--- src/rtl/cpu_dmem_arbiter.sv ---
// cpu_dmem_arbiter: shares one 16-bit big-endian Wishbone data port between two requesters.
// Optional build macro MOXIE_DMEM_WATCHDOG_EN aborts a beat after WDOG_CYCLES wait states.
module cpu_dmem_arbiter #(
   parameter int unsigned WDOG_CYCLES = 255
) (
   input  logic        clk_i,
   input  logic        rst_n_i,
   input  logic        req0_i,
   input  logic        we0_i,
   input  logic [1:0]  size0_i,
   input  logic [31:0] addr0_i,
   input  logic [31:0] wdata0_i,
   output logic        ack0_o,
   output logic        err0_o,
   output logic [31:0] rdata0_o,
   input  logic        req1_i,
   input  logic        we1_i,
   input  logic [1:0]  size1_i,
   input  logic [31:0] addr1_i,
   input  logic [31:0] wdata1_i,
   output logic        ack1_o,
   output logic        err1_o,
   output logic [31:0] rdata1_o,
   output logic [31:0] wb_adr_o,
   output logic [15:0] wb_dat_o,
   input  logic [15:0] wb_dat_i,
   output logic [1:0]  wb_sel_o,
   output logic        wb_we_o,
   output logic        wb_stb_o,
   output logic        wb_cyc_o,
   input  logic        wb_ack_i
);
   localparam logic [1:0] SZ_BYTE  = 2'b00;
   localparam logic [1:0] SZ_SHORT = 2'b01;
   localparam logic [1:0] SZ_LONG  = 2'b10;

   typedef enum logic [1:0] {IDLE, BEAT0, BEAT1, RESP} state_e;

   state_e      state_q, state_d;
   logic        port_q, port_d, we_q, we_d, err_q, err_d;
   logic [1:0]  size_q, size_d;
   logic [31:0] addr_q, addr_d, wdata_q, wdata_d, rdata_q, rdata_d;

   // Port 1 carries the older instruction, so it wins whenever it asks.
   logic        g_we, g_illegal;
   logic [1:0]  g_size;
   logic [31:0] g_addr, g_wdata;
   assign g_we      = req1_i ? we1_i    : we0_i;
   assign g_size    = req1_i ? size1_i  : size0_i;
   assign g_addr    = req1_i ? addr1_i  : addr0_i;
   assign g_wdata   = req1_i ? wdata1_i : wdata0_i;
   assign g_illegal = (g_size == 2'b11) || ((g_size != SZ_BYTE) && g_addr[0]);

`ifdef MOXIE_DMEM_WATCHDOG_EN
   localparam int unsigned WdW = $clog2(WDOG_CYCLES + 1);
   logic [WdW-1:0] wdog_q, wdog_d;
   logic           wdog_expire;
   assign wdog_expire = (wdog_q == WdW'(WDOG_CYCLES - 1));
`endif

   always_comb begin
      state_d  = state_q;
      port_d   = port_q;
      we_d     = we_q;
      err_d    = err_q;
      size_d   = size_q;
      addr_d   = addr_q;
      wdata_d  = wdata_q;
      rdata_d  = rdata_q;
      wb_adr_o = '0;
      wb_dat_o = '0;
      wb_sel_o = '0;
      wb_we_o  = 1'b0;
      wb_stb_o = 1'b0;
      wb_cyc_o = 1'b0;
`ifdef MOXIE_DMEM_WATCHDOG_EN
      wdog_d   = wdog_q;
`endif
      case (state_q)
         IDLE: begin
            if (req0_i || req1_i) begin
               port_d  = req1_i;
               we_d    = g_we;
               size_d  = g_size;
               addr_d  = g_addr;
               wdata_d = g_wdata;
               rdata_d = '0;
               err_d   = g_illegal;
               state_d = g_illegal ? RESP : BEAT0;
`ifdef MOXIE_DMEM_WATCHDOG_EN
               wdog_d  = '0;
`endif
            end
         end
         BEAT0: begin
            wb_cyc_o = 1'b1;
            wb_stb_o = 1'b1;
            wb_we_o  = we_q;
            wb_adr_o = {addr_q[31:1], 1'b0};
            case (size_q)
               SZ_BYTE: begin
                  wb_sel_o = addr_q[0] ? 2'b01 : 2'b10;
                  wb_dat_o = {2{wdata_q[7:0]}};
               end
               SZ_SHORT: begin
                  wb_sel_o = 2'b11;
                  wb_dat_o = wdata_q[15:0];
               end
               default: begin
                  wb_sel_o = 2'b11;
                  wb_dat_o = wdata_q[31:16];
               end
            endcase
            if (wb_ack_i) begin
               if (!we_q) begin
                  case (size_q)
                     SZ_BYTE:  rdata_d = {24'b0, addr_q[0] ? wb_dat_i[7:0] : wb_dat_i[15:8]};
                     SZ_SHORT: rdata_d = {16'b0, wb_dat_i};
                     default:  rdata_d = {wb_dat_i, 16'b0};
                  endcase
               end
               state_d = (size_q == SZ_LONG) ? BEAT1 : RESP;
`ifdef MOXIE_DMEM_WATCHDOG_EN
               wdog_d  = '0;
            end else if (wdog_expire) begin
               state_d = RESP;
               err_d   = 1'b1;
               rdata_d = '0;
            end else begin
               wdog_d  = wdog_q + 1'b1;
`endif
            end
         end
         BEAT1: begin
            wb_cyc_o = 1'b1;
            wb_stb_o = 1'b1;
            wb_we_o  = we_q;
            wb_adr_o = {addr_q[31:1] + 31'd1, 1'b0};
            wb_sel_o = 2'b11;
            wb_dat_o = wdata_q[15:0];
            if (wb_ack_i) begin
               if (!we_q) rdata_d = {rdata_q[31:16], wb_dat_i};
               state_d = RESP;
`ifdef MOXIE_DMEM_WATCHDOG_EN
            end else if (wdog_expire) begin
               state_d = RESP;
               err_d   = 1'b1;
               rdata_d = '0;
            end else begin
               wdog_d  = wdog_q + 1'b1;
`endif
            end
         end
         default: state_d = IDLE;
      endcase
   end

   always_ff @(posedge clk_i or negedge rst_n_i) begin
      if (!rst_n_i) begin
         state_q <= IDLE;
         port_q  <= 1'b0;
         we_q    <= 1'b0;
         err_q   <= 1'b0;
         size_q  <= '0;
         addr_q  <= '0;
         wdata_q <= '0;
         rdata_q <= '0;
`ifdef MOXIE_DMEM_WATCHDOG_EN
         wdog_q  <= '0;
`endif
      end else begin
         state_q <= state_d;
         port_q  <= port_d;
         we_q    <= we_d;
         err_q   <= err_d;
         size_q  <= size_d;
         addr_q  <= addr_d;
         wdata_q <= wdata_d;
         rdata_q <= rdata_d;
`ifdef MOXIE_DMEM_WATCHDOG_EN
         wdog_q  <= wdog_d;
`endif
      end
   end

   // Response lines are gated by RESP so rdata/err read as zero outside the ack pulse.
   assign ack0_o   = (state_q == RESP) && !port_q;
   assign ack1_o   = (state_q == RESP) &&  port_q;
   assign err0_o   = ack0_o && err_q;
   assign err1_o   = ack1_o && err_q;
   assign rdata0_o = ack0_o ? rdata_q : '0;
   assign rdata1_o = ack1_o ? rdata_q : '0;
endmodule
--- config.mk ---
export PLATFORM = asap7
export DESIGN_NAME = cpu_dmem_arbiter
export DESIGN_NICKNAME = d
export VERILOG_FILES = /design/src/rtl/cpu_dmem_arbiter.sv
export SDC_FILE = /design/constraint.sdc
export NUM_CORES = 1
export LEC_CHECK = 0
export BUFFER_PORTS_ARGS = -buffer_cell BUFx2_ASAP7_75t_R
export CAP_MARGIN = 20
export CORE_UTILIZATION = 33
export CORNER = TC
export CTS_BUF_LIST = BUFx4_ASAP7_75t_R BUFx8_ASAP7_75t_R
export DETAILED_ROUTE_END_ITERATION = 8
export SLEW_MARGIN = 20
export SYNTH_ARGS = -nofsm -noshare
export SYNTH_HDL_FRONTEND = slang
export SYNTH_SLANG_ARGS = --single-unit
--- constraint.sdc ---
# times in ps, capacitances in fF
create_clock -name clk_i -period 370 [get_ports clk_i]
set_input_delay 74 -clock clk_i [delete_from_list [all_inputs] [get_ports clk_i]]
set_output_delay 74 -clock clk_i [all_outputs]
set_load 0.5 [all_outputs]
# ---- Word level (Yosys, flattened, before mapping)
# Cells that the tools add are included.
dict set report word_totals {
  ff_bits 103
  input_bits 155
  out_inout_bits 121
  elab_cells 68
}
dict set report classes {
  add_sub_neg 1
  n_mux 28
  reduce_logical 18
  bitwise 1
  n_eq_ne 11
}
# operator count
set ops {}
lappend ops {{$mux 32} 7}
lappend ops {{$pmux 32 s2} 2}
lappend ops {{$pmux 32 s3} 1}
lappend ops {{$pmux 16 s2} 2}
lappend ops {{$mux 16} 2}
lappend ops {{$add 31x1->31 const B} 1}
lappend ops {{$mux 2} 7}
lappend ops {{$ne 2x2->1 const B} 5}
lappend ops {{$eq 2x2->1 const B} 4}
lappend ops {{$mux 8} 1}
lappend ops {{$pmux 2 s3} 1}
lappend ops {{$reduce_and 6->1} 1}
lappend ops {{$logic_and 1x1->1} 5}
lappend ops {{$reduce_and 5->1} 1}
lappend ops {{$eq 2x1->1 const B} 2}
lappend ops {{$logic_not 2->1} 2}
lappend ops {{$mux 1} 4}
lappend ops {{$pmux 2 s2} 1}
lappend ops {{$reduce_bool 2->1} 2}
lappend ops {{$reduce_and 3->1} 1}
lappend ops {{$reduce_bool 3->1} 1}
lappend ops {{$logic_or 1x1->1} 2}
lappend ops {{$reduce_and 2->1} 1}
lappend ops {{$reduce_or 2->1} 1}
lappend ops {{other kinds (2)} 2}

# ---- Longest topological paths before layout
# Gate-level depths: netlist of the first run.
dict set report depth {
  depth_word 7
  ltp_mapped 8
  ltp_nobuf 6
}

# ---- Worst setup path before layout of the first run
# No wires, ideal clock.
dict set report synth_timing {
  path_type {register -> output}
  start {register addr_q[4]}
  end {output wb_adr_o[26]}
  n_path_buf 1
  stages_incl_launch_ff 7
  t_required_ps 296.0
  slack_ps -21.4
  arrival_time_ps 317.4
  path_cell_list {DFFASRHQNx1 > OR5x1 > OR5x1 > BUFx3 > OR5x1 > XOR2x2 > AND2x2}
}
dict set report synth_via {
  elab_chain_cells 2
}
# element line_no
set synth_rtl {}
lappend synth_rtl {{from (decl)} 42} ;# logic [31:0] addr_q, addr_d, wdata_q, wdata_d, rdata_q, rdata_d;
lappend synth_rtl {{from (signal assigned)} 177} ;# addr_q <= addr_d;
lappend synth_rtl {{$add 31x1->31} 138} ;# wb_adr_o = {addr_q[31:1] + 31'd1, 1'b0};
lappend synth_rtl {{$pmux 32 s2} 79} ;# case (state_q)
lappend synth_rtl {{to (decl)} 24} ;# output logic [31:0] wb_adr_o,
# No other way between the ends.

# ---- Worst setup path in the final report of the first run
dict set report layout_timing {
  start {register addr_q[1]}
  end {output wb_adr_o[25]}
}
# Same word-level chain as after synthesis.

==> results.yml, run 1 <==
run_status:
  status: "complete, but fails checks"
  violations: "negative setup slack"
layout:
  fin_area_sq_um: 141
  nFillCells: 1610
  num_antenna_cells: 0
  final_core_util_pct: 46.6
  multi_input_area_sq_um: 55.4
  final_cells: 1337
  drive_above_1_share_pct: 45.9
  seq_area_sq_um: 39.0
  nets: 1359
  syn_to_final_growth_pct: 38.3
worst_setup_path:
  r2r-start: "state_q[1]"
  worstPathArrival_ps: 384
  critical_path_class: "reg -> out"
  critPathLaunch: "addr_q[1]"
  critPathRequiredTime_ps: 296
  startpoint_type: "flop"
  path_max_fanout: 8
  endpoint_kind: "primary output"
sta:
  max_slew_margin_pct: 34.8
  min_period_ps: 458
  timing.hold.ws_ps: 13.1
  worstMarginPinSlew_ps: 209
  final-setup-viol-count: 91
  worst_slack_ps: -87.8
  hold_viol_final: 0
  timing.fmax_ghz: 2.18
  setup_tns_ps: -1867
  slew_viol_final: 0
  post-route-period-util_pct: 124
  rsz0062_at_grt: "true"
  skew_ps: 4.61
drt:
  post_drt_wl_per_cell_um: 2.19
  wl_m4_um: 292
  route.vias.total: 8999
  drcViolationCount: 0
  drt-total-wl_um: 2930
  dr.pass1.iters: 4
  wl_m2_um: 1130
  viasPerCell: 6.73
  m3_length_um: 1350
  final_antenna_net_count: 0
  drt_iter0_markers: 198
grt:
  grt_use_total_pct: 8.79
  grt.overflow.total: 0
  grt_max_degree: 93
  grt_pass1_vias: 8048
  grt_pass1_wl_um: 4270
cts:
  root_buffer: "BUFx4"
  insertion_delay_ps: 67
  clk_pin_slew_ps: 32
  numCtsBuffers: 9
  tritoncts: "done"
  htreeDepth: 3
  cts_hold_buf: 0
  clockBufferDepth: 2
  cts_sinks: 103
yosys:
  avgSynthCellArea_sq_um: 0.130
  ys_top_cells_by_area: "DFFASRHQNx1, AOI21x1, OA211x2"
  yosysSeqAreaShare_pct: 38.3
  synth_cells: 783
  async_flop_share_pct: 100
  synth_top_area_share_pct: 38.3
  yosys.area.top_type: "DFFASRHQNx1"
  synth-seq-cells: 103
  yosysWarnings: 1
  ys.flop_type: "DFFASRHQNx1"
  syn_area_sq_um: 102
  ys_types: 30
pwr:
  power_frac_seq_pct: 28.9
  internal-power_mw: 1.50
  power_frac_clock_pct: 7.0
  p_switching_mw: 1.05
  powerDensity_nw_per_um2: 18100
  power_switching_share_pct: 41.2
  peakVddDrop_mv: 4.54
  leakage_nw: 113
  total_power_mw: 2.55
  power_frac_comb_pct: 64.1
place:
  io_buffer_count: 274
  hpwl_um: 2200
  preCtsSetupSlack_ps: -17.2
  post_dp_cell_area_sq_um: 131
  placedCellCount: 1281
  gp_congestion: 0.554
die:
  die_w_um: 19.6
  ios: 276
  die_area_sq_um: 383
  die_h_um: 19.6
  start_util_pct: 33.7
  rows: 64
  core_sq_um: 302
min_path:
  worstHoldPathType: "in -> async"
run:
  maxCapViolations: 0
## layout by cell type, fill, tap and decap left out, types with 40 or more instances in the layout
master       instances
OA211x2             68
INVx1              101
NAND2x1             72
BUFx2              175
NOR2x1              45
BUFx3              166
DFFASRHQNx1        103
OR3x1               40
AOI21x1             68
TIEHIx1            103
## critical path, stage by stage, from the launching register on
cell and delay, ps:
DFFASRHQNx1 64, OR5x1 54, OR5x1 53, BUFx3 29
OR5x1 45, XOR2x2 35, AND2x2 19, BUFx3 15
## worst paths after layout
| kind | end | slack, ps | cells past startpoint |
|---|---|---|---|
| max in group asynchronous | rdata_q[14] | 245 | 2 |
| min in group clk_i | port_q | 33 | 3 |
| worst max-delay path | wb_adr_o[25] | -88 | 7 |
| worst min-delay path | addr_q[17] | 13 | 1 |
| worst max register to register | wdata_q[14] | 43 | 6 |
| worst min register to register | wdata_q[30] | 58 | 1 |
## cell families after synthesis
| family | synth area share (%) |
|---|---|
| simple gates | 22.0 |
| compound gates | 28.3 |
| buf+inv | 8.90 |
| flops | 38.3 |
| xor+xnor | 2.22 |
| fa+ha+maj | 0.258 |
| other cells | 0.0859 |
## area by class of cell
| class | instances | share of cell area, % |
|---|---|---|
| clock buffer | 11 | 0.848 |
| clock inverter | 5 | 0.279 |
| inverter | 105 | 3.34 |
| multi-input combinational | 513 | 39.3 |
| sequential | 103 | 27.7 |
| tap | 128 | 2.65 |
| tie | 104 | 3.23 |
| timing repair buffer | 368 | 22.6 |
## layer usage
| metal | global-route usage [%] | share of wire [%] |
|---|---|---|
| M2 | 20.8 | 38 |
| M3 | 16.5 | 46 |
| M4 | 2.65 | 10 |
| M5 | 3.30 | 5.3 |
| M6 | 0 | 0 |
| M7 | 0 | 0 |
## flip-flops by register name, indices dropped and copies added (netlist names)
name     flops
err_q        1
addr_q      32
rdata_q     32
state_q      2
port_q       1
size_q       2
we_q         1
wdata_q     32
## power by group through the flow
stage	clock (mW)	sequential [mW]	combinational, mW
floorplan	0	0.739	0.942
global placement	0	0.734	1.39
detailed placement	0	0.736	1.39
CTS	0.181	0.725	1.53
global route	0.190	0.749	1.71
finish	0.178	0.737	1.63
## synth_stat cells (all sizes together) (3+ instances only)
cell type  instances
INV              105
DFFASRHQN        103
NAND2             73
NOR2              69
AOI21             68
OA211             68
BUF               61
OR3               44
OAI21             31
OA21              27
OAI22             20
AND3              16
AO21              16
AND2              15
OR4               14
OR2               10
XOR2              10
AO221              9
OR5                7
XNOR2              4
AO32               3
AOI22              3
## timing repair
item                       4_1_cts  5_1_grt
gates cloned                     2       10
pin swaps                       36       22
resized for setup               68      120
setup buffers                   21       10
setup endpoints to repair       50      115
(Power assumes the default switching activity.)
==> run 2, diff against run 1 <==
CORE_UTILIZATION = 48   (was 33)
PLACE_DENSITY = 0.8   (was unset)
==> run 2 against run 1 <==
Compared with the run above:
- the flow still finishes with violations (negative setup slack)
- count of clock-buffer cells in the layout is the same
- highest routed layer unchanged
- global-route usage increased by 3.0 points
- via count grew 0.96%
==> results.yml, run 2 (synthesis results as in run 1) <==
cts:
  root_buffer: "BUFx4"
  clk_pin_slew_ps: 30
  insertion_delay_ps: 66
  cts_hold_buf: 0
  cts_sinks: 103
  htreeDepth: 3
  numCtsBuffers: 9
  tritoncts: "done"
  clockBufferDepth: 2
layout:
  drive_above_1_share_pct: 48.4
  top_regs: "addr_q x32, rdata_q x32, wdata_q x32"
  final_common_cell: "BUFx3"
  num_antenna_cells: 0
  final_core_util_pct: 68.6
  nets: 1358
  layout_common_cells: "BUFx3, BUFx2, DFFASRHQNx1, TIEHIx1, INVx1"
  syn_to_final_growth_pct: 40.0
sta:
  timing.hold.ws_ps: 8.43
  final-setup-viol-count: 113
  hold_viol_final: 0
  worstMarginPinSlew_ps: 155
  worst_slack_ps: -94.5
  post-route-period-util_pct: 126
  max_slew_margin_pct: 51.7
  skew_ps: 4.33
  setup_tns_ps: -3776
  slew_viol_final: 0
  rsz0062_at_grt: "true"
  min_period_ps: 464
  timing.fmax_ghz: 2.15
die:
  die_h_um: 16.6
  start_util_pct: 49.0
  die_w_um: 16.6
  ios: 276
  die_area_sq_um: 275
  core_sq_um: 208
  rows: 53
grt:
  grt_pass1_wl_um: 4210
  grt.overflow.total: 0
  grt_use_total_pct: 11.7
  grt_max_degree: 71
  grt_pass1_vias: 8235
pwr:
  powerDensity_nw_per_um2: 18300
  peakVddDrop_mv: 8.20
  leakage_nw: 116
run:
  maxCapViolations: 0
drt:
  route.vias.total: 9085
  wl_m2_um: 898
  drt-total-wl_um: 2810
  drcViolationCount: 0
  viasPerCell: 6.91
  dr.pass1.iters: 4
  drt_iter0_markers: 262
  final_antenna_net_count: 0
  wl_m4_um: 369
  m3_length_um: 1380
  post_drt_wl_per_cell_um: 2.14
worst_setup_path:
  reg2regPathDepth: 8
  worstPathArrival_ps: 390
  critPathRequiredTime_ps: 296
  startpoint_type: "flop"
  r2r_end: "wdata_q[14]"
  rrSetupSlack_ps: 11
  crit_top_cell: "OR5x1"
  endpoint_kind: "primary output"
  r2r-start: "state_q[0]"
  path_max_fanout: 5
  critical_path_class: "reg -> out"
  slowest_stage: "DFFASRHQNx1"
  crit_chain: "OR5x1, OR5x1, BUFx6f, OR5x1, XOR2x2, AND2x2, BUFx3"
  cpLargestDelayFamily: "simple AND/OR/NAND/NOR gates"
  slowest_delay_ps: 65
  path_buf_inv: 2
run_status:
  status: "complete, but fails checks"
  violations: "negative setup slack"
place:
  gp_congestion: 0.607
  io_buffer_count: 274
  hpwl_um: 2040
  preCtsSetupSlack_ps: -21.7
min_path:
  worstHoldPathType: "in -> async"
-- run 2: cell types whose count changed in the layout (fill, tap and decap cells not counted), moves of 4 or more --
cell,before,now
NOR2x1,45,17
NOR2x2,25,53
BUFx2,175,156
BUFx6f,20,29
BUFx3,166,173
INVx4,1,5
-- run 2: routing by layer --
layer  share of wire [%]  vias up  GRT usage, %
M6                     0        0             0
M5                   5.7        0          4.68
M1                     -     3396             -
M2                    32     4818          27.0
M7                     0        -             0
M4                    13      155          3.46
M3                    49      716          22.7
-- run 2: per-stage QoR --
step	area, sq um	cells	total power [mW]
after global routing	143	1314	2.70
after floorplan	106	885	1.68
after detailed placement	130	1253	2.11
after global placement	130	1253	2.09
after CTS	138	1305	2.47
final	143	1314	2.61
-- run 2: report_power, final --
group	leakage, nW	total [mW]	switching, mW	internal, mW
clock network	1.77	0.172	0.112	0.0596
logic	96.0	1.68	0.774	0.907
registers	18.6	0.754	0.193	0.561
total	116	2.61	1.08	1.53
-- run 2: final cells by class --
cell class / count / area [sq um]
multi-input cells: 513 / 57.3
fillers: 1075 / 65.2
repair inverters: 1 / 0.0875
clock buffers: 11 / 1.12
tie cells: 104 / 4.55
flip-flops and latches: 103 / 39.0
well taps: 106 / 3.09
clock inverters: 5 / 0.408
repair buffers: 366 / 32.4
inverters: 105 / 4.71
-- run 2: what timing repair did --
action	in CTS	in global routing
cloned	7	3
pin swaps	44	38
hold endpoints to repair	0	0
gates resized for setup	125	124
setup buffers	31	8
endpoints found under the setup margin	105	116
-- run 2: worst max-delay path by stage --
stage | cells after the start | slack (ps) | endpoint | from
after detailed placement | 7 | -22 | wb_adr_o[26] | addr_q[5]
after global placement | 7 | -16 | wb_adr_o[26] | addr_q[1]
after CTS | 7 | -96 | wb_adr_o[26] | addr_q[5]
after floorplan | 6 | -19 | wb_adr_o[26] | addr_q[1]
after global routing | 7 | -106 | wb_adr_o[26] | addr_q[1]
final | 7 | -94 | wb_adr_o[26] | addr_q[5]
==> run 3, diff against run 2 <==
ABC_AREA = 1   (was unset)
CORE_UTILIZATION = 49   (was 48)
==> run 3 against run 2 <==
Compared with the run above:
- the run still ends with negative setup slack unresolved
- flip-flop and latch count unchanged
- sequential share of layout area decreased by 2.1 points
- cell count rose by 13%
- sequential power fell by 5.0%
- global-route usage is 0.088 points higher
- count of clock-buffer cells in the layout decreased by 2
- hold slack better by 4.4 ps
- wire length rose by 7.4%
- register-to-register slack better by 15 ps
- synthesized cell count up 19%
- power is 4.3% lower
==> results.yml, run 3 <==
run_status:
  violations: "negative setup slack"
  status: "complete, but fails checks"
cts:
  tritoncts: "done"
  cts_sinks: 103
  clk_pin_slew_ps: 32
  clockBufferDepth: 2
  numCtsBuffers: 9
  insertion_delay_ps: 69
  htreeDepth: 3
  cts_hold_buf: 0
  root_buffer: "BUFx4"
sta:
  timing.hold.ws_ps: 12.8
  max_slew_margin_pct: 34.9
  min_period_ps: 401
  worstMarginPinSlew_ps: 208
  skew_ps: 5.13
  setup_tns_ps: -845
  worst_slack_ps: -31.3
  rsz0062_at_grt: "true"
  timing.fmax_ghz: 2.49
  hold_viol_final: 0
  post-route-period-util_pct: 108
  final-setup-viol-count: 53
  slew_viol_final: 0
yosys:
  ys_types: 31
  synth-seq-cells: 103
  ys_top_cells_by_count: "NOR2x1, AO21x1, AND2x2"
  yosysMostFrequentCell: "NOR2x1"
  synth_cells: 933
  ys_top_cells_by_area: "DFFASRHQNx1, NOR2x1, AO21x1"
  ys.flop_type: "DFFASRHQNx1"
  avgSynthCellArea_sq_um: 0.121
  yosys.area.top_type: "DFFASRHQNx1"
  yosysSeqAreaShare_pct: 34.7
  async_flop_share_pct: 100
  syn_area_sq_um: 113
  yosysWarnings: 1
  synth_top_area_share_pct: 34.7
grt:
  grt_use_total_pct: 11.8
  grt.overflow.total: 0
  grt_max_degree: 105
  grt_pass1_vias: 9029
  grt_pass1_wl_um: 4540
layout:
  layout_common_cells: "BUFx2, NOR2x1, AO21x1, BUFx3, AND2x2"
  top_regs: "addr_q x32, rdata_q x32, wdata_q x32"
  syn_to_final_growth_pct: 37.1
  final_core_util_pct: 68.7
  nets: 1529
  num_antenna_cells: 0
  drive_above_1_share_pct: 42.6
  final_common_cell: "BUFx2"
die:
  ios: 276
  core_sq_um: 225
  die_w_um: 17.2
  start_util_pct: 50.1
  die_area_sq_um: 294
  die_h_um: 17.2
  rows: 55
place:
  io_buffer_count: 274
  preCtsSetupSlack_ps: 10.9
  hpwl_um: 2200
  gp_congestion: 0.570
drt:
  post_drt_wl_per_cell_um: 2.02
  dr.pass1.iters: 4
  final_antenna_net_count: 0
  viasPerCell: 6.58
  drt-total-wl_um: 3020
  drcViolationCount: 0
  route.vias.total: 9796
  drt_iter0_markers: 271
worst_setup_path:
  critical_path_class: "reg -> out"
  startpoint_type: "flop"
  rrSetupSlack_ps: 27
  r2r-start: "state_q[1]"
  path_max_fanout: 5
  critPathLaunch: "addr_q[4]"
  critPathRequiredTime_ps: 296
  endpoint_kind: "primary output"
  worstPathArrival_ps: 327
run:
  maxCapViolations: 0
pwr:
  powerDensity_nw_per_um2: 16200
  total_power_mw: 2.49
  peakVddDrop_mv: 9.15
  leakage_nw: 127
min_path:
  worstHoldPathType: "in -> async"
## run 3: changes by cell type in the layout (fill, tap and decap cells not counted), sizes merged, moves of 20 or more
cell,delta
AND2,+93
AO21,+166
AOI21,-43
INV,-23
NAND2,-24
NOR2,+147
OA21,-20
OA211,-66
OAI22,-20
OR3,-40
## run 3: area by class of cell
class / instances / area (sq um)
clock buffer: 9 / 0.919
clock inverter: 7 / 0.787
fill: 1136 / 70.2
tie: 104 / 4.55
sequential: 103 / 39.0
timing repair inverter: 4 / 0.350
timing repair buffer: 383 / 33.4
tap: 110 / 3.21
inverter: 77 / 3.95
multi-input combinational: 692 / 68.1
## run 3: per-stage QoR
| stage | instances | instance area (sq um) |
|---|---|---|
| after global placement | 1388 | 138 |
| after detailed placement | 1388 | 138 |
| after CTS | 1466 | 148 |
| after global routing | 1489 | 154 |
| final | 1489 | 154 |
| after floorplan | 1035 | 117 |
## run 3: critical path, stage by stage, from the launching register on
cell and delay [ps]:
DFFASRHQNx1 75, NOR2x1 32, NAND2x2 28, NOR3x2 31, NAND3x1 28, AND2x2 25, NOR2x1 15, BUFx3 21
## run 3: cell families after synthesis
family | share of synthesized area (%)
other | 0.0777
AO/OA/AOI/OAI | 23.1
flip-flops | 34.7
adder cells (fa/ha/maj) | 0.117
AND/OR/NAND/NOR | 34.7
buffers and inverters | 7.25
## run 3: worst paths after layout
path	endpoint	cells past startpoint
worst min register to register	rdata_q[2]	3
worst min-delay path	addr_q[31]	1
worst max-delay path	wb_adr_o[31]	7
min in group clk_i	rdata_q[6]	3
worst max register to register	addr_q[18]	7
max in group asynchronous	rdata_q[0]	2
## run 3: what timing repair did
action                                 in CTS  in global routing
pin swaps                                  45                 46
setup buffers                              58                 15
endpoints found under the hold margin       0                  0
setup endpoints to repair                 117                108
gates resized for setup                    84                114
gates cloned                                4                  8
## run 3: layer usage
layer  up-vias  wire length (um)  track usage [%]
M2        5126              1030             26.8
M7           -                 0                0
M6           0                 0                0
M4         168               359             3.96
M5           0               154             4.04
M3         723              1470             23.3
M1        3779                 -                -
## run 3: power by group
| part | leakage, nW | total, mW | internal, mW | switching, mW |
|---|---|---|---|---|
| sequential | 17.0 | 0.716 | 0.534 | 0.183 |
| clock | 2.10 | 0.186 | 0.0573 | 0.129 |
| combinational | 108 | 1.59 | 0.773 | 0.819 |
